This design was run with modified .lib files in place of the original ASAP7 PDK's. Gate delays, capacitances and power were changed (see the excerpt below), so these are not the results of the original ASAP7. The PDK's .lef, .gds and wire RC files are unchanged.

### config.mk
export PLATFORM = asap7
export DESIGN_NAME = pipe_stage_skid
export DESIGN_NICKNAME = d
export VERILOG_FILES = /design/src/rtl/pipe_pkg.sv /design/src/rtl/pipe_skid_entry.sv /design/src/rtl/pipe_stage_skid.sv
export SDC_FILE = /design/constraint.sdc
export NUM_CORES = 1
export LEC_CHECK = 0
export BC_NLDM_LIB_FILES = /design/modified/asap7sc7p5t_AO_RVT_FF_nldm_211120.lib /design/modified/asap7sc7p5t_INVBUF_RVT_FF_nldm_220122.lib /design/modified/asap7sc7p5t_OA_RVT_FF_nldm_211120.lib /design/modified/asap7sc7p5t_SIMPLE_RVT_FF_nldm_211120.lib /design/modified/asap7sc7p5t_SEQ_RVT_FF_nldm_220123.lib
export BUFFER_PORTS_ARGS = -buffer_cell BUFx2_ASAP7_75t_R
export CAP_MARGIN = 30
export CORE_UTILIZATION = 37
export CORNER = BC
export CTS_CLUSTER_DIAMETER = 15
export DETAILED_ROUTE_END_ITERATION = 12
export PLACE_DENSITY = 0.72
export REMOVE_ABC_BUFFERS = 1
export SYNTH_ARGS = -nofsm -noshare
export SYNTH_HDL_FRONTEND = slang
export SYNTH_SLANG_ARGS = --single-unit
### constraint.sdc
# times in ps, capacitances in fF
create_clock -name clk -period 270 [get_ports clk]
set_clock_uncertainty 20 [all_clocks]
set_input_delay 54 -clock clk [delete_from_list [all_inputs] [get_ports clk]]
set_output_delay 54 -clock clk [all_outputs]
set_load 1 [all_outputs]
### src/rtl/pipe_pkg.sv
`default_nettype none
// ============================================================================
//  Module      : pipe_pkg
//  Description : Shared constants, stage payload type and width helper for
//                the elastic inter-stage pipeline registers.
//  Revision    : 1.0 - initial release
// ============================================================================
package pipe_pkg;

    localparam int DATAPATH_WIDTH = 64;
    localparam int REGFILE_ADDR   = 3;
    localparam int DEFAULT_OPS    = 2;

    // Payload for the default configuration; wider or narrower instances
    // carry the same field order as a flat vector.
    typedef struct packed {
        logic                                  wreg_en;
        logic                                  wmem_en;
        logic [DEFAULT_OPS*DATAPATH_WIDTH-1:0] ops;
        logic [REGFILE_ADDR-1:0]               wreg;
    } stage_payload_t;

    // Flat payload width: two enables, the operand words, the register address.
    function automatic int payload_width(input int num_ops, input int data_w,
                                         input int addr_w);
        return 2 + num_ops * data_w + addr_w;
    endfunction

endpackage
`default_nettype wire

### src/rtl/pipe_skid_entry.sv
`default_nettype none
// ============================================================================
//  Module      : pipe_skid_entry
//  Description : One payload register with its valid bit. Clear drops the
//                valid bit but keeps the data; clear wins over load.
//  Revision    : 1.0 - initial release
// ============================================================================
module pipe_skid_entry
    import pipe_pkg::*;
#(
    parameter int WIDTH = payload_width(DEFAULT_OPS, DATAPATH_WIDTH, REGFILE_ADDR)
) (
    input  logic             clk,
    input  logic             reset,
    input  logic             load,
    input  logic             clear,
    input  logic [WIDTH-1:0] d,
    output logic [WIDTH-1:0] q,
    output logic             valid
);

    logic [WIDTH-1:0] r_data;
    logic             r_valid;

    // Entry storage: reset zeroes everything, clear only invalidates.
    always_ff @(posedge clk) begin
        if (!reset) begin
            r_data  <= '0;
            r_valid <= 1'b0;
        end else if (clear) begin
            r_valid <= 1'b0;
        end else if (load) begin
            r_data  <= d;
            r_valid <= 1'b1;
        end
    end

    assign q     = r_data;
    assign valid = r_valid;

endmodule
`default_nettype wire

### src/rtl/pipe_stage_skid.sv
`default_nettype none
// ============================================================================
//  Module      : pipe_stage_skid
//  Description : Elastic pipeline register with a two-entry skid buffer,
//                registered in_ready, flush and saturating stall counter.
//  Revision    : 1.0 - initial release
// ============================================================================
module pipe_stage_skid
    import pipe_pkg::*;
#(
    parameter int DATA_WIDTH      = DATAPATH_WIDTH,
    parameter int NUM_OPS         = DEFAULT_OPS,
    parameter int REG_ADDR_WIDTH  = REGFILE_ADDR,
    parameter int STALL_CNT_WIDTH = 16
) (
    input  logic                          clk,
    input  logic                          reset,
    input  logic                          flush,
    input  logic                          in_valid,
    output logic                          in_ready,
    input  logic                          in_wreg_en,
    input  logic                          in_wmem_en,
    input  logic [NUM_OPS*DATA_WIDTH-1:0] in_ops,
    input  logic [REG_ADDR_WIDTH-1:0]     in_wreg,
    output logic                          out_valid,
    input  logic                          out_ready,
    output logic                          out_wreg_en,
    output logic                          out_wmem_en,
    output logic [NUM_OPS*DATA_WIDTH-1:0] out_ops,
    output logic [REG_ADDR_WIDTH-1:0]     out_wreg,
    output logic [STALL_CNT_WIDTH-1:0]    stall_cnt
);

    localparam int c_OPS_W     = NUM_OPS * DATA_WIDTH;
    localparam int c_PAYLOAD_W = payload_width(NUM_OPS, DATA_WIDTH, REG_ADDR_WIDTH);

    logic [c_PAYLOAD_W-1:0]     w_in_payload;
    logic [c_PAYLOAD_W-1:0]     w_main_d;
    logic [c_PAYLOAD_W-1:0]     w_main_q;
    logic [c_PAYLOAD_W-1:0]     w_skid_q;
    logic                       w_main_valid;
    logic                       w_skid_valid;
    logic                       w_accept;
    logic                       w_xfer;
    logic                       w_load_main;
    logic                       w_clear_main;
    logic                       w_load_skid;
    logic                       w_clear_skid;
    logic                       w_skid_valid_nxt;
    logic                       r_in_ready;
    logic [STALL_CNT_WIDTH-1:0] r_stall_cnt;

    assign w_in_payload = {in_wreg_en, in_wmem_en, in_ops, in_wreg};

    assign w_accept = in_valid & r_in_ready;
    assign w_xfer   = w_main_valid & out_ready;

    // Main refills from skid when skid holds the older entry, otherwise from
    // the input when main is empty or draining this cycle.
    assign w_load_main  = !flush & ((w_skid_valid & w_xfer) |
                          (!w_skid_valid & w_accept & (!w_main_valid | w_xfer)));
    assign w_clear_main = flush | (w_xfer & !w_load_main);
    assign w_main_d     = w_skid_valid ? w_skid_q : w_in_payload;

    // Skid only catches an accept that main cannot take.
    assign w_load_skid  = !flush & w_accept & w_main_valid & !w_xfer;
    assign w_clear_skid = flush | (w_skid_valid & w_xfer);

    assign w_skid_valid_nxt = !flush & (w_load_skid | (w_skid_valid & !w_xfer));

    pipe_skid_entry #(.WIDTH(c_PAYLOAD_W)) u_main (
        .clk   (clk),
        .reset (reset),
        .load  (w_load_main),
        .clear (w_clear_main),
        .d     (w_main_d),
        .q     (w_main_q),
        .valid (w_main_valid)
    );

    pipe_skid_entry #(.WIDTH(c_PAYLOAD_W)) u_skid (
        .clk   (clk),
        .reset (reset),
        .load  (w_load_skid),
        .clear (w_clear_skid),
        .d     (w_in_payload),
        .q     (w_skid_q),
        .valid (w_skid_valid)
    );

    // in_ready mirrors the next skid state so it never depends on out_ready
    // combinationally.
    always_ff @(posedge clk) begin
        if (!reset) begin
            r_in_ready <= 1'b1;
        end else begin
            r_in_ready <= !w_skid_valid_nxt;
        end
    end

    // Saturating count of cycles where the output is held by backpressure.
    always_ff @(posedge clk) begin
        if (!reset) begin
            r_stall_cnt <= '0;
        end else if (w_main_valid && !out_ready && (r_stall_cnt != '1)) begin
            r_stall_cnt <= r_stall_cnt + STALL_CNT_WIDTH'(1);
        end
    end

    assign in_ready    = r_in_ready;
    assign out_valid   = w_main_valid;
    assign out_wreg_en = w_main_q[c_PAYLOAD_W-1] & w_main_valid;
    assign out_wmem_en = w_main_q[c_PAYLOAD_W-2] & w_main_valid;
    assign out_ops     = w_main_q[REG_ADDR_WIDTH +: c_OPS_W];
    assign out_wreg    = w_main_q[REG_ADDR_WIDTH-1:0];
    assign stall_cnt   = r_stall_cnt;

endmodule
`default_nettype wire

### asap7_excerpts/config.mk
# Excerpt of asap7/config.mk
# A value set with ?= is a default, which the design's own settings replace.
export DONT_USE_CELLS          = *x1p*_ASAP7* *xp*_ASAP7*
export DONT_USE_CELLS          += SDF* ICG*
export MIN_ROUTING_LAYER       ?= M2
export MIN_CLK_ROUTING_LAYER   ?= M4
export MAX_ROUTING_LAYER       ?= M7
### asap7_excerpts/tech.lef
# Excerpt of asap7/lef/asap7_tech_1x_201209.lef
LAYER M1
  TYPE ROUTING ;
  DIRECTION VERTICAL ;
  PITCH 0.036 ;
  WIDTH 0.018 ;
END M1
LAYER M2
  TYPE ROUTING ;
  DIRECTION HORIZONTAL ;
  WIDTH 0.018 ;
  PITCH 0.045 0.036 ;
END M2
LAYER M3
  TYPE ROUTING ;
  DIRECTION VERTICAL ;
  PITCH 0.036 ;
  WIDTH 0.018 ;
END M3
LAYER M4
  TYPE ROUTING ;
  DIRECTION HORIZONTAL ;
  PITCH 0.048 ;
  WIDTH 0.024 ;
END M4
LAYER M5
  TYPE ROUTING ;
  DIRECTION VERTICAL ;
  PITCH 0.048 ;
  WIDTH 0.024 ;
END M5
LAYER M6
  TYPE ROUTING ;
  DIRECTION HORIZONTAL ;
  PITCH 0.064 ;
  WIDTH 0.032 ;
END M6
LAYER M7
  TYPE ROUTING ;
  DIRECTION VERTICAL ;
  PITCH 0.064 ;
  WIDTH 0.032 ;
  TYPE ROUTING ;
  DIRECTION VERTICAL ;
END M7
# Excerpt of asap7/lef/asap7sc7p5t_28_R_1x_220121a.lef
SITE asap7sc7p5t
  CLASS CORE ;
  SIZE 0.054 BY 0.270 ;
END asap7sc7p5t
### asap7_excerpts/setRC.tcl
# Excerpt of asap7/setRC.tcl
# Resistance in kohm and capacitance in fF, per um of wire. Final timing uses extracted values instead.
set_layer_rc -layer M2 -resistance 4.62311E-02 -capacitance 1.84542E-01
set_layer_rc -layer M3 -resistance 3.63251E-02 -capacitance 1.53955E-01
set_layer_rc -layer M4 -resistance 2.03083E-02 -capacitance 1.89434E-01
set_layer_rc -layer M5 -resistance 1.93005E-02 -capacitance 1.71593E-01
set_layer_rc -layer M6 -resistance 1.18619E-02 -capacitance 1.76146E-01
set_layer_rc -layer M7 -resistance 1.25311E-02 -capacitance 1.47030E-01
set_wire_rc -signal -resistance 3.23151E-02 -capacitance 1.73323E-01
set_wire_rc -clock -resistance 5.13971E-02 -capacitance 1.44549E-01
### asap7_excerpts/modified/cells.lib
/* Modified .lib (not the original ASAP7 values) */
/* An excerpt, not the whole library; the values are the modified ones that the flow read. Cells:
   for some kinds of gate, the type with the most instances after synthesis of run 1. Some cells of
   the worst setup path after synthesis of run 1 are included. Delay tables are given for some arcs
   of that path, cut to the rows and columns near its slews and loads. Where several tables fit an
   arc's edges, the slowest sets its delay; tables that set no delay on this path are left out.
   Further tables are examples, with their first few index points only. All files have the units and
   conditions of the first. Other cells, attributes and tables are omitted. */
/* /design/modified/asap7sc7p5t_AO_RVT_FF_nldm_211120.lib (modified) */
library (asap7sc7p5t_AO_RVT_FF_nldm_211120) {
  delay_model : table_lookup;
  capacitive_load_unit (1,ff);
  leakage_power_unit : "1pW";
  time_unit : "1ps";
  voltage_unit : "1V";
  input_threshold_pct_fall : 50;
  input_threshold_pct_rise : 50;
  nom_voltage : 0.77;
  output_threshold_pct_fall : 50;
  output_threshold_pct_rise : 50;
  slew_lower_threshold_pct_fall : 10;
  slew_lower_threshold_pct_rise : 10;
  slew_upper_threshold_pct_fall : 90;
  slew_upper_threshold_pct_rise : 90;
  lu_table_template (delay_template_7x7_x1) {
    variable_1 : input_net_transition;
    variable_2 : total_output_net_capacitance;
  }
  power_lut_template (power_template_7x7_x1) {
    variable_1 : input_transition_time;
    variable_2 : total_output_net_capacitance;
  }
  cell (AO21x1_ASAP7_75t_R) {
    area : 0.08748;
    leakage_power () {
      value : 191.915;
    }
    pin (Y) {
      direction : output;
      function : "(A1 * A2) + (B)";
      timing () {
        related_pin : "A1";
        timing_sense : positive_unate;
        timing_type : combinational;
        cell_rise (delay_template_7x7_x1) {
          index_1 ("5, 10, 20");
          index_2 ("0.72, 1.44");
          values ( \
            "20.3041, 24.0497", \
            "21.7498, 25.5016", \
            "24.1435, 27.9639" \
          );
        }
      }
      internal_power () {
        related_pin : "B";
        when : "(!A1 * !A2)";
        rise_power (power_template_7x7_x1) {
          index_1 ("5, 10");
          index_2 ("0.72, 1.44");
          values ( \
            "0.127054, 0.133031", \
            "0.120954, 0.125872" \
          );
        }
      }
    }
    pin (A1) {
      direction : input;
      capacitance : 0.564207;
      rise_capacitance : 0.564207;
      fall_capacitance : 0.556553;
    }
    pin (A2) {
      direction : input;
      capacitance : 0.577097;
      rise_capacitance : 0.577097;
      fall_capacitance : 0.576941;
    }
    pin (B) {
      direction : input;
      capacitance : 0.577361;
      rise_capacitance : 0.570404;
      fall_capacitance : 0.577361;
    }
  }
}
/* /design/modified/asap7sc7p5t_INVBUF_RVT_FF_nldm_220122.lib (modified) */
library (asap7sc7p5t_INVBUF_RVT_FF_nldm_211120) {
  lu_table_template (delay_template_7x7_x1) {
    variable_1 : input_net_transition;
    variable_2 : total_output_net_capacitance;
  }
  cell (BUFx2_ASAP7_75t_R) {
    area : 0.0729;
    leakage_power () {
      value : 120.9;
    }
    pin (Y) {
      direction : output;
      function : "A";
    }
    pin (A) {
      direction : input;
      capacitance : 0.68091;
      rise_capacitance : 0.68091;
      fall_capacitance : 0.680513;
    }
  }
  cell (BUFx3_ASAP7_75t_R) {
    area : 0.08748;
    pin (Y) {
      direction : output;
      function : "A";
      timing () {
        related_pin : "A";
        timing_sense : positive_unate;
        timing_type : combinational;
        cell_fall (delay_template_7x7_x1) {
          index_1 ("10, 20, 40");
          index_2 ("5.76, 11.52");
          values ( \
            "21.9136, 27.7211", \
            "25.6472, 31.4702", \
            "31.4946, 37.4322" \
          );
        }
      }
    }
    pin (A) {
      direction : input;
      capacitance : 0.818345;
      rise_capacitance : 0.818172;
      fall_capacitance : 0.818345;
    }
  }
  cell (BUFx6f_ASAP7_75t_R) {
    area : 0.1458;
    pin (Y) {
      direction : output;
      function : "A";
      timing () {
        related_pin : "A";
        timing_sense : positive_unate;
        timing_type : combinational;
        cell_fall (delay_template_7x7_x1) {
          index_1 ("20, 40");
          index_2 ("5.76, 11.52");
          values ( \
            "21.8825, 25.162", \
            "27.3339, 30.7655" \
          );
        }
      }
    }
    pin (A) {
      direction : input;
      capacitance : 1.57313;
      rise_capacitance : 1.57313;
      fall_capacitance : 1.56895;
    }
  }
  cell (INVx1_ASAP7_75t_R) {
    area : 0.04374;
    leakage_power () {
      value : 54.7952;
    }
    pin (Y) {
      direction : output;
      function : "!A";
      timing () {
        related_pin : "A";
        timing_sense : negative_unate;
        timing_type : combinational;
        cell_rise (delay_template_7x7_x1) {
          index_1 ("5, 10, 20");
          index_2 ("0.72, 1.44, 2.88");
          values ( \
            "8.64874, 11.9373, 18.3768", \
            "11.11, 14.7376, 21.1482", \
            "14.5931, 19.4117, 27.0048" \
          );
        }
      }
    }
    pin (A) {
      direction : input;
      capacitance : 0.827296;
      rise_capacitance : 0.82725;
      fall_capacitance : 0.827296;
    }
  }
}
/* /design/modified/asap7sc7p5t_OA_RVT_FF_nldm_211120.lib (modified) */
library (asap7sc7p5t_OA_RVT_FF_nldm_211120) {
  lu_table_template (delay_template_7x7_x1) {
    variable_1 : input_net_transition;
    variable_2 : total_output_net_capacitance;
  }
  power_lut_template (power_template_7x7_x1) {
    variable_1 : input_transition_time;
    variable_2 : total_output_net_capacitance;
  }
  cell (OA211x2_ASAP7_75t_R) {
    area : 0.11664;
    leakage_power () {
      value : 212.049;
    }
    pin (Y) {
      direction : output;
      function : "(A1 * B * C) + (A2 * B * C)";
      timing () {
        related_pin : "B";
        timing_sense : positive_unate;
        timing_type : combinational;
        when : "(A1 * !A2 * C)";
        cell_rise (delay_template_7x7_x1) {
          index_1 ("10, 20");
          index_2 ("1.44, 2.88, 5.76");
          values ( \
            "27.7262, 31.5183, 37.8263", \
            "30.5445, 34.3373, 40.64" \
          );
        }
      }
      internal_power () {
        related_pin : "C";
        when : "(!A1 * A2 * B)";
        rise_power (power_template_7x7_x1) {
          index_1 ("5, 10");
          index_2 ("1.44, 2.88, 5.76");
          values ( \
            "0.198334, 0.203519, 0.211499", \
            "0.196495, 0.201504, 0.209553" \
          );
        }
      }
    }
    pin (A1) {
      direction : input;
      capacitance : 0.698104;
      rise_capacitance : 0.692264;
      fall_capacitance : 0.698104;
    }
    pin (A2) {
      direction : input;
      capacitance : 0.735841;
      rise_capacitance : 0.735386;
      fall_capacitance : 0.735841;
    }
    pin (B) {
      direction : input;
      capacitance : 0.563752;
      rise_capacitance : 0.563752;
      fall_capacitance : 0.555075;
    }
    pin (C) {
      direction : input;
      capacitance : 0.576967;
      rise_capacitance : 0.576967;
      fall_capacitance : 0.566493;
    }
  }
}
/* /design/modified/asap7sc7p5t_SIMPLE_RVT_FF_nldm_211120.lib (modified) */
library (asap7sc7p5t_SIMPLE_RVT_FF_nldm_250407) {
  lu_table_template (delay_template_7x7) {
    variable_1 : input_net_transition;
    variable_2 : total_output_net_capacitance;
  }
  cell (AND3x1_ASAP7_75t_R) {
    area : 0.08748;
    cell_leakage_power : 85.1166;
    leakage_power () {
      value : 85.1166;
    }
    pin (Y) {
      direction : output;
      function : "(A * B * C)";
      timing () {
        related_pin : "A";
        timing_sense : positive_unate;
        timing_type : combinational;
        cell_rise (delay_template_7x7) {
          index_1 ("5, 10");
          index_2 ("0.72, 1.44, 2.88");
          values ( \
            "22.1275, 25.7238, 31.8646", \
            "23.8915, 27.4678, 33.5991" \
          );
        }
      }
    }
    pin (A) {
      direction : input;
      capacitance : 0.75132;
      rise_capacitance : 0.750285;
      fall_capacitance : 0.75132;
    }
    pin (B) {
      direction : input;
      capacitance : 0.704314;
      rise_capacitance : 0.704314;
      fall_capacitance : 0.691467;
    }
    pin (C) {
      direction : input;
      capacitance : 0.74223;
      rise_capacitance : 0.74223;
      fall_capacitance : 0.7285;
    }
  }
  cell (NAND2x1_ASAP7_75t_R) {
    area : 0.08748;
    cell_leakage_power : 96.3901;
    leakage_power () {
      value : 96.3901;
    }
    pin (Y) {
      direction : output;
      function : "(!A) + (!B)";
      timing () {
        related_pin : "B";
        timing_sense : negative_unate;
        timing_type : combinational;
        cell_rise (delay_template_7x7) {
          index_1 ("5, 10, 20");
          index_2 ("0.72, 1.44");
          values ( \
            "8.97064, 11.9694", \
            "11.2376, 14.2796", \
            "14.4665, 18.4896" \
          );
        }
      }
    }
    pin (A) {
      direction : input;
      capacitance : 1.08977;
      rise_capacitance : 1.08977;
      fall_capacitance : 1.05576;
    }
    pin (B) {
      direction : input;
      capacitance : 1.09136;
      rise_capacitance : 1.08973;
      fall_capacitance : 1.09136;
    }
  }
  cell (NOR2x1_ASAP7_75t_R) {
    area : 0.08748;
    cell_leakage_power : 57.3411;
    leakage_power () {
      value : 57.3411;
    }
    pin (Y) {
      direction : output;
      function : "(!A * !B)";
      timing () {
        related_pin : "A";
        timing_sense : negative_unate;
        timing_type : combinational;
        cell_rise (delay_template_7x7) {
          index_1 ("5, 10, 20");
          index_2 ("0.72, 1.44, 2.88");
          values ( \
            "9.40427, 12.0226, 17.1436", \
            "11.0935, 13.7954, 18.942", \
            "13.2697, 16.4911, 22.2099" \
          );
        }
      }
    }
    pin (A) {
      direction : input;
      capacitance : 1.29643;
      rise_capacitance : 1.25277;
      fall_capacitance : 1.29643;
    }
    pin (B) {
      direction : input;
      capacitance : 1.31399;
      rise_capacitance : 1.31399;
      fall_capacitance : 1.31165;
    }
  }
  cell (OR2x6_ASAP7_75t_R) {
    area : 0.17496;
    pin (Y) {
      direction : output;
      function : "(A) + (B)";
      timing () {
        related_pin : "A";
        timing_sense : positive_unate;
        timing_type : combinational;
        cell_fall (delay_template_7x7) {
          index_1 ("10, 20");
          index_2 ("2.88, 5.76");
          values ( \
            "34.873, 38.4638", \
            "40.4407, 44.0062" \
          );
        }
      }
    }
    pin (A) {
      direction : input;
      capacitance : 1.16861;
      rise_capacitance : 1.16861;
      fall_capacitance : 1.16765;
    }
    pin (B) {
      direction : input;
      capacitance : 1.16362;
      rise_capacitance : 1.13754;
      fall_capacitance : 1.16362;
    }
  }
  cell (OR4x1_ASAP7_75t_R) {
    area : 0.10206;
    cell_leakage_power : 121.556;
    leakage_power () {
      value : 121.556;
    }
    pin (Y) {
      direction : output;
      function : "(A) + (B) + (C) + (D)";
      timing () {
        related_pin : "D";
        timing_sense : positive_unate;
        timing_type : combinational;
        cell_fall (delay_template_7x7) {
          index_1 ("10, 20");
          index_2 ("0.72, 1.44");
          values ( \
            "46.7649, 51.8834", \
            "49.4459, 54.5785" \
          );
        }
      }
    }
    pin (A) {
      direction : input;
      capacitance : 0.689777;
      rise_capacitance : 0.689777;
      fall_capacitance : 0.688149;
    }
    pin (B) {
      direction : input;
      capacitance : 0.644327;
      rise_capacitance : 0.632251;
      fall_capacitance : 0.644327;
    }
    pin (C) {
      direction : input;
      capacitance : 0.642951;
      rise_capacitance : 0.629649;
      fall_capacitance : 0.642951;
    }
    pin (D) {
      direction : input;
      capacitance : 0.661965;
      rise_capacitance : 0.647504;
      fall_capacitance : 0.661965;
    }
  }
}
/* /design/modified/asap7sc7p5t_SEQ_RVT_FF_nldm_220123.lib (modified) */
library (asap7sc7p5t_SEQ_RVT_FF_nldm_220123) {
  lu_table_template (delay_template_7x7) {
    variable_1 : input_net_transition;
    variable_2 : total_output_net_capacitance;
  }
  power_lut_template (passive_power_template_7x1) {
    variable_1 : input_transition_time;
  }
  cell (DFFHQNx1_ASAP7_75t_R) {
    area : 0.2916;
    leakage_power () {
      value : 311.945;
    }
    pin (QN) {
      direction : output;
      function : "IQN";
      timing () {
        related_pin : "CLK";
        timing_sense : non_unate;
        timing_type : rising_edge;
        cell_fall (delay_template_7x7) {
          index_1 ("5, 10");
          index_2 ("1.44, 2.88");
          values ( \
            "41.1574, 47.8003", \
            "42.9147, 49.5592" \
          );
        }
      }
    }
    pin (CLK) {
      direction : input;
      capacitance : 0.699493;
      rise_capacitance : 0.693382;
      fall_capacitance : 0.699493;
      internal_power () {
        when : "(!D * !QN)";
        fall_power (passive_power_template_7x1) {
          index_1 ("5, 10, 20");
          values ( \
            "0.649645, 0.644401, 0.639734" \
          );
        }
      }
    }
    pin (D) {
      direction : input;
      capacitance : 0.832609;
      rise_capacitance : 0.832609;
      fall_capacitance : 0.829803;
    }
    ff (IQN,IQNN) {
      clocked_on : "CLK";
      next_state : "!D";
    }
  }
}
The following results are with the modified .lib, not the original.
# Cells and area after synthesis of run 1, for the excerpt's cell types
# synth_cell_usage
cell,n,total_area_um2
DFFHQNx1,285,83.106
OA211x2,274,31.959
AO21x1,270,23.620
BUFx2,238,17.350
INVx1,154,6.736
NAND2x1,141,12.335
NOR2x1,141,12.335
BUFx3,14,1.225
OR4x1,10,1.021
AND3x1,5,0.437
BUFx6f,3,0.437
OR2x6,1,0.175
other types (19),51,7.523
total,1587,198.259

# Slew, load and delay along the worst setup path after synthesis of run 1
# Ideal clock, no wire load.
# synth_path_start
path_kind,reg-to-reg
launch_clk_at_ps,0.0
# synth_arcs
cell,arc,edges,input_slew_ps,load_fF,arc_delay_ps
DFFHQNx1,CLK -> QN,rise -> fall,0.0,1.57,40.0
BUFx6f,A -> Y,fall -> fall,20.7,7.96,23.3
OR2x6,A -> Y,fall -> fall,12.7,4.58,38.5
OR4x1,D -> Y,fall -> fall,17.1,0.82,49.4
BUFx3,A -> Y,fall -> fall,18.6,7.86,27.2
BUFx12f,A -> Y,fall -> fall,19.7,30.64,28.1
BUFx12f,A -> Y,fall -> fall,23.0,10.91,23.1
NAND2x1,B -> Y,fall -> rise,11.5,0.56,11.0
OA211x2,B -> Y,rise -> rise,18.9,0.83,28.6
# synth_path_end
arrival_ps,269.3
t_required_ps,232.7
slack_ps,-36.7

The following results are with the modified .lib, not the original.
==> results.ini, run 1 <==
[yosys]
synth_area_leaders=DFFHQNx1, OA211x2, AO21x1
ys_ff_latch=285
synth_top_flop_cell=DFFHQNx1
syn_area_per_cell_um2=0.125
yosys.area.top_type=DFFHQNx1
syn_inst=1587
synth_common_cells=DFFHQNx1, OA211x2, AO21x1, BUFx2, INVx1
syn_area_um2=198
synthDistinctLibCells=31
synth_seq_area_share_pct=41.9
async_flop_share_pct=0
ys_warn_count=1
yosys.cell_count.top_type=DFFHQNx1
synth_top_area_share_pct=41.9

[place]
port_buffers=288
placed_area_um2=213
hpwl_um=3090
pre_cts_ws_ps=-58.5
gp_congestion=0.547
dp_cells=1879

[clock_network]
numCtsBuffers=16
clk_pin_slew_ps=22
cts.path.max_buffers=3
ctsHtreeMaxLevel=1
root_buffer=BUFx8
clkLatencyLatePin_ps=84
cts_tree=done
cts.sinks=285

[timing]
setup_tns_ps=-8566
slew-limit-headroom_pct=67.5
holdWs_ps=4.94
layout_min_cycle_time_ps=313
final-setup-viol-count=286
finalHoldViolCount=0
clock.fmax_mhz=3190
slew_violations=0
tightest_slew_ps=104
finalCritPeriodShare_pct=116
layout_setup_ws_ps=-43.0
rsz0062_at_grt=yes

[min_path]
holdCritStartpoint=in_ops[120]
hold_path.class=input port to flop

[grt]
grt_pass1_vias=15000
overflow=0
track_usage_pct=9.27
grt_pass1_wl_um=7740
grt_max_degree=43

[run_status]
violations=setup timing
status=finished, violations left

[die]
ios=289
rows=85
die_area_um2=632
start_util_pct=37.4
die_h_um=25.1
core-area_um2=530
die_x_um=25.1

[layout]
final_area_um2=257
finalNetCount=2210
layout-drive-gt1-share_pct=53.6
area_delta_synth_final_pct=29.7
num-fill-cells=2305
n_antenna_cell=0
layoutNonFillerInstCount=2252

[setup_path]
cp-end-kind=flop
crit_type=flop to flop
critical_path.startpoint_type=flop
cp_data_required_time_ps=321
regToRegStartpoint=u_main.valid
startpoint=u_main.valid
worstPathArrival_ps=364
cp_max_fo=7

[routing]
wl_per_cell_um=2.28
drtPass1Iterations=7
postRouteWirelength_um=5140
via_count=16100
vias_per_cell=7.13
drc=0
antenna_left=0
drt_iter0_drc=338

[run]
timing.max_cap.violations=0

[pwr]
p_per_area_nw_per_um2=13100
p_leak_nw=300
peakVddDrop_v=0.00584

## worst max-delay path, stage by stage, from the launching register on
cell,delay (ps)
DFFHQNx1,49
OR2x6,39
OR4x2,57
BUFx6f,26
BUFx12f,22
BUFx12f,29
NAND2x2,12
OA211x2,28
## final timing paths
check,cells after the start,slack (ps),endpoint
hold reg to reg,2,43,stall_cnt[15]
hold / removal,4,5,u_skid.q[123]
setup reg to reg,7,-43,u_skid.q[57]
setup / recovery,7,-43,u_skid.q[57]
## final cells by class
class	instances	area [µm²]	area share, %
inverters	155	6.79	2.64
flip-flops and latches	285	83.1	32.3
clock buffers	22	6.18	2.40
clock inverters	6	0.744	0.289
repair buffers	738	66.2	25.7
well taps	170	4.96	1.93
multi-input cells	876	89.2	34.7
## cell usage in the layout (no fill, tap or decap), drive strengths merged
cell type  netlist  routed
AND2             4       4
AND3             5       5
AND5             2       2
AO21           271     271
AO221            1       1
AO31             2       2
AO32             1       1
AOI21            1       1
AOI211           1       1
BUF            271     760
CKINVDC          0       1
DFFHQN         285     285
INV            155     160
NAND2          141     141
NOR2           141     141
NOR3             3       3
OA21             1       1
OA211          274     274
OAI21            4       4
OR2              5       5
OR3              8       8
OR4             10      10
OR5              1       1
## stage by stage
| step | util, % | total power [mW] |
|---|---|---|
| final | 48.5 | 3.38 |
| after global routing | 48.5 | 3.45 |
| after CTS | 47.5 | 3.36 |
| after detailed placement | 40.2 | 2.02 |
| after global placement | 40.2 | 2.02 |
| after floorplan | - | 1.89 |
## sequential cells by signal, summed over array words and instances (netlist names)
| register | flops |
|---|---|
| u_main.q | 133 |
| u_skid.q | 133 |
| u_skid.valid | 1 |
| stall_cnt | 16 |
| in_ready | 1 |
| u_main.valid | 1 |
## metal layers
metal | GRT usage, % | share of wire [%] | vias to the layer above | wire [µm]
M7 | 0 | 0 | - | 0
M6 | 0 | 0 | 0 | 0
M5 | 2.00 | 3.1 | 2 | 160
M4 | 2.13 | 11 | 189 | 551
M3 | 19.1 | 48 | 1161 | 2480
M2 | 21.6 | 38 | 8513 | 1950
M1 | - | - | 6195 | -
## repair_timing
action,CTS,global route
pin swaps,114,31
cloned,30,10
hold buffers,284,0
endpoints found under the setup margin,287,294
resized for setup,122,71
setup buffers,16,9
endpoints found under the hold margin,257,0
## report_power, final
part	switching, mW	internal [mW]
logic	0.280	0.320
clock network	0.731	0.537
registers	0.0299	1.48
total	1.04	2.34
## kinds of logic after synthesis
kind of cell           Yosys count  synth area share, %
flip-flops                     285                 41.9
AND/OR/NAND/NOR                320                 14.4
buffers and inverters          426                 14.8
AO/OA/AOI/OAI                  556                 28.9
Power figures use the tool's default switching activity.
==> run 2, diff against run 1 <==
--- a/config.mk
+++ b/config.mk
@@ -12,7 +12,7 @@
 export CORNER = BC
 export CTS_CLUSTER_DIAMETER = 15
 export DETAILED_ROUTE_END_ITERATION = 12
-export PLACE_DENSITY = 0.72
+export PLACE_DENSITY = 0.69
 export REMOVE_ABC_BUFFERS = 1
 export SYNTH_ARGS = -nofsm -noshare
 export SYNTH_HDL_FRONTEND = slang
==> constraint.sdc (replaced) <==
# times in ps, capacitances in fF
create_clock -name clk -period 350 [get_ports clk]
set_clock_uncertainty 20 [all_clocks]
set_input_delay 70 -clock clk [delete_from_list [all_inputs] [get_ports clk]]
set_output_delay 70 -clock clk [all_outputs]
set_load 1 [all_outputs]
The following results are with the modified .lib, not the original.
==> run 2 against run 1 <==
The run still ends with setup timing unresolved. Design area shrank 12%. Die area did not move. Critical path type unchanged. Non-clock buffer count shrank 253. Final cell count shrank 11%. Wire length shrank 16%. First-iteration DRC count is 6.2% higher. Power down 25%. Critical path depth decreased by 1. Sequential share of layout area is 4.4 points higher. Sequential power shrank 23%. Sequential cell count did not move. Core utilization is 5.8 points lower.
==> results.ini, run 2 (synthesis results as in run 1) <==
[run_status]
status=finished, violations left
violations=setup timing

[pwr]
p_leak_nw=251
peakVddDrop_v=0.00476
p_sw_share_pct=30.5
clkPwrFrac_pct=39.4
netSwitchingPower_uw=775
p_total_mw=2.54
comb_power_share_pct=14.7
p_int_mw=1.76
seqPwrFrac_pct=45.8
p_per_area_nw_per_um2=11200

[layout]
final_util_pct=42.7
final_area_um2=226
n_antenna_cell=0
multiInputGateArea_um2=85.9
layout-drive-gt1-share_pct=44.0
most-common-layout-cells=BUFx2, DFFHQNx1, OA211x2, AO21x1, INVx1
final_common_cell=BUFx2
num-fill-cells=2348
area_delta_synth_final_pct=14.2
finalNetCount=1957
seq_area_um2=83.1

[place]
pre_cts_ws_ps=0.633
placed_area_um2=209
gp_congestion=0.551
port_buffers=288
hpwl_um=2850

[timing]
tightest_slew_ps=195
finalHoldViolCount=0
slew-limit-headroom_pct=39.0
setup_tns_ps=-237
final-setup-viol-count=28
clock.fmax_mhz=2760
layout_setup_ws_ps=-12.3
rsz0062_at_grt=no
finalCritPeriodShare_pct=104
slew_violations=0
layout_min_cycle_time_ps=362

[die]
start_util_pct=37.4
ios=289
rows=85
die_x_um=25.1
die_area_um2=632
die_h_um=25.1
core-area_um2=530

[setup_path]
crit_type=flop to flop
cp_data_required_time_ps=412
cp-end-kind=flop
critical_path.startpoint_type=flop
cp_max_fo=99
worstPathArrival_ps=424

[grt]
track_usage_pct=8.01
grt_pass1_vias=13400
grt_pass1_wl_um=6850
overflow=0
grt_max_degree=100

[clock_network]
cts_tree=done
clk_pin_slew_ps=24
root_buffer=BUFx8
cts_setup_buffers=0
numCtsBuffers=16
cts.path.max_buffers=3
cts.sinks=285
ctsHtreeMaxLevel=1
clkLatencyLatePin_ps=87
ctsResizeCount=0
cts_hold_buf=141

[min_path]
hold_path.class=input port to flop

[routing]
drtPass1Iterations=4
drt_iter0_drc=359
wl_per_cell_um=2.16
vias_per_cell=7.30
via_count=14600
drc=0
postRouteWirelength_um=4320
antenna_left=0

[run]
timing.max_cap.violations=0

==> run 2: through the flow <==
stage	cells	hold slack, ps
final	1999	4.94
after global routing	1999	0.0529
after CTS	1998	0.143
after detailed placement	1829	33.9
after global placement	1829	34.4
after floorplan	1316	29.6
==> run 2: metal layers <==
metal	vias to the layer above	routed length, µm	global-route usage [%]
M1	5689	-	-
M2	7822	1780	19.5
M3	894	1980	15.5
M4	182	404	2.13
M5	0	156	1.95
M6	0	0	0
M7	-	0	0
==> run 2: path summary, 6_finish.rpt <==
path                               startpoint             to  slack (ps)  depth (start not counted)
worst max-delay path             u_main.valid   u_main.q[90]         -12                          6
worst min-delay path               in_ops[60]   u_skid.q[63]           5                          3
worst max register to register   u_main.valid   u_main.q[90]         -12                          6
worst min register to register  stall_cnt[15]  stall_cnt[15]          34                          1
==> run 2: final cells by class <==
cell class / count / share of cell area, %
clock inverters: 5 / 0.309
flip-flops and latches: 285 / 36.7
inverters: 155 / 3.00
well taps: 170 / 2.19
clock buffers: 23 / 2.87
multi-input cells: 876 / 38.0
repair buffers: 485 / 17.0
==> run 2: power by group through the flow <==
stage / Clock, mW / Sequential [mW] / Combinational (mW)
floorplan: 0 / 1.21 / 0.253
global placement: 0 / 1.21 / 0.340
detailed placement: 0 / 1.21 / 0.341
CTS: 1.01 / 1.16 / 0.374
global route: 1.05 / 1.17 / 0.391
finish: 1.00 / 1.16 / 0.373
==> run 2: critical path, stage by stage, from the launching register on <==
cell,delay [ps]
DFFHQNx1,56
OR2x6,48
BUFx6f,19
AND2x4,23
BUFx24,32
AO21x1,60
OA211x2,38
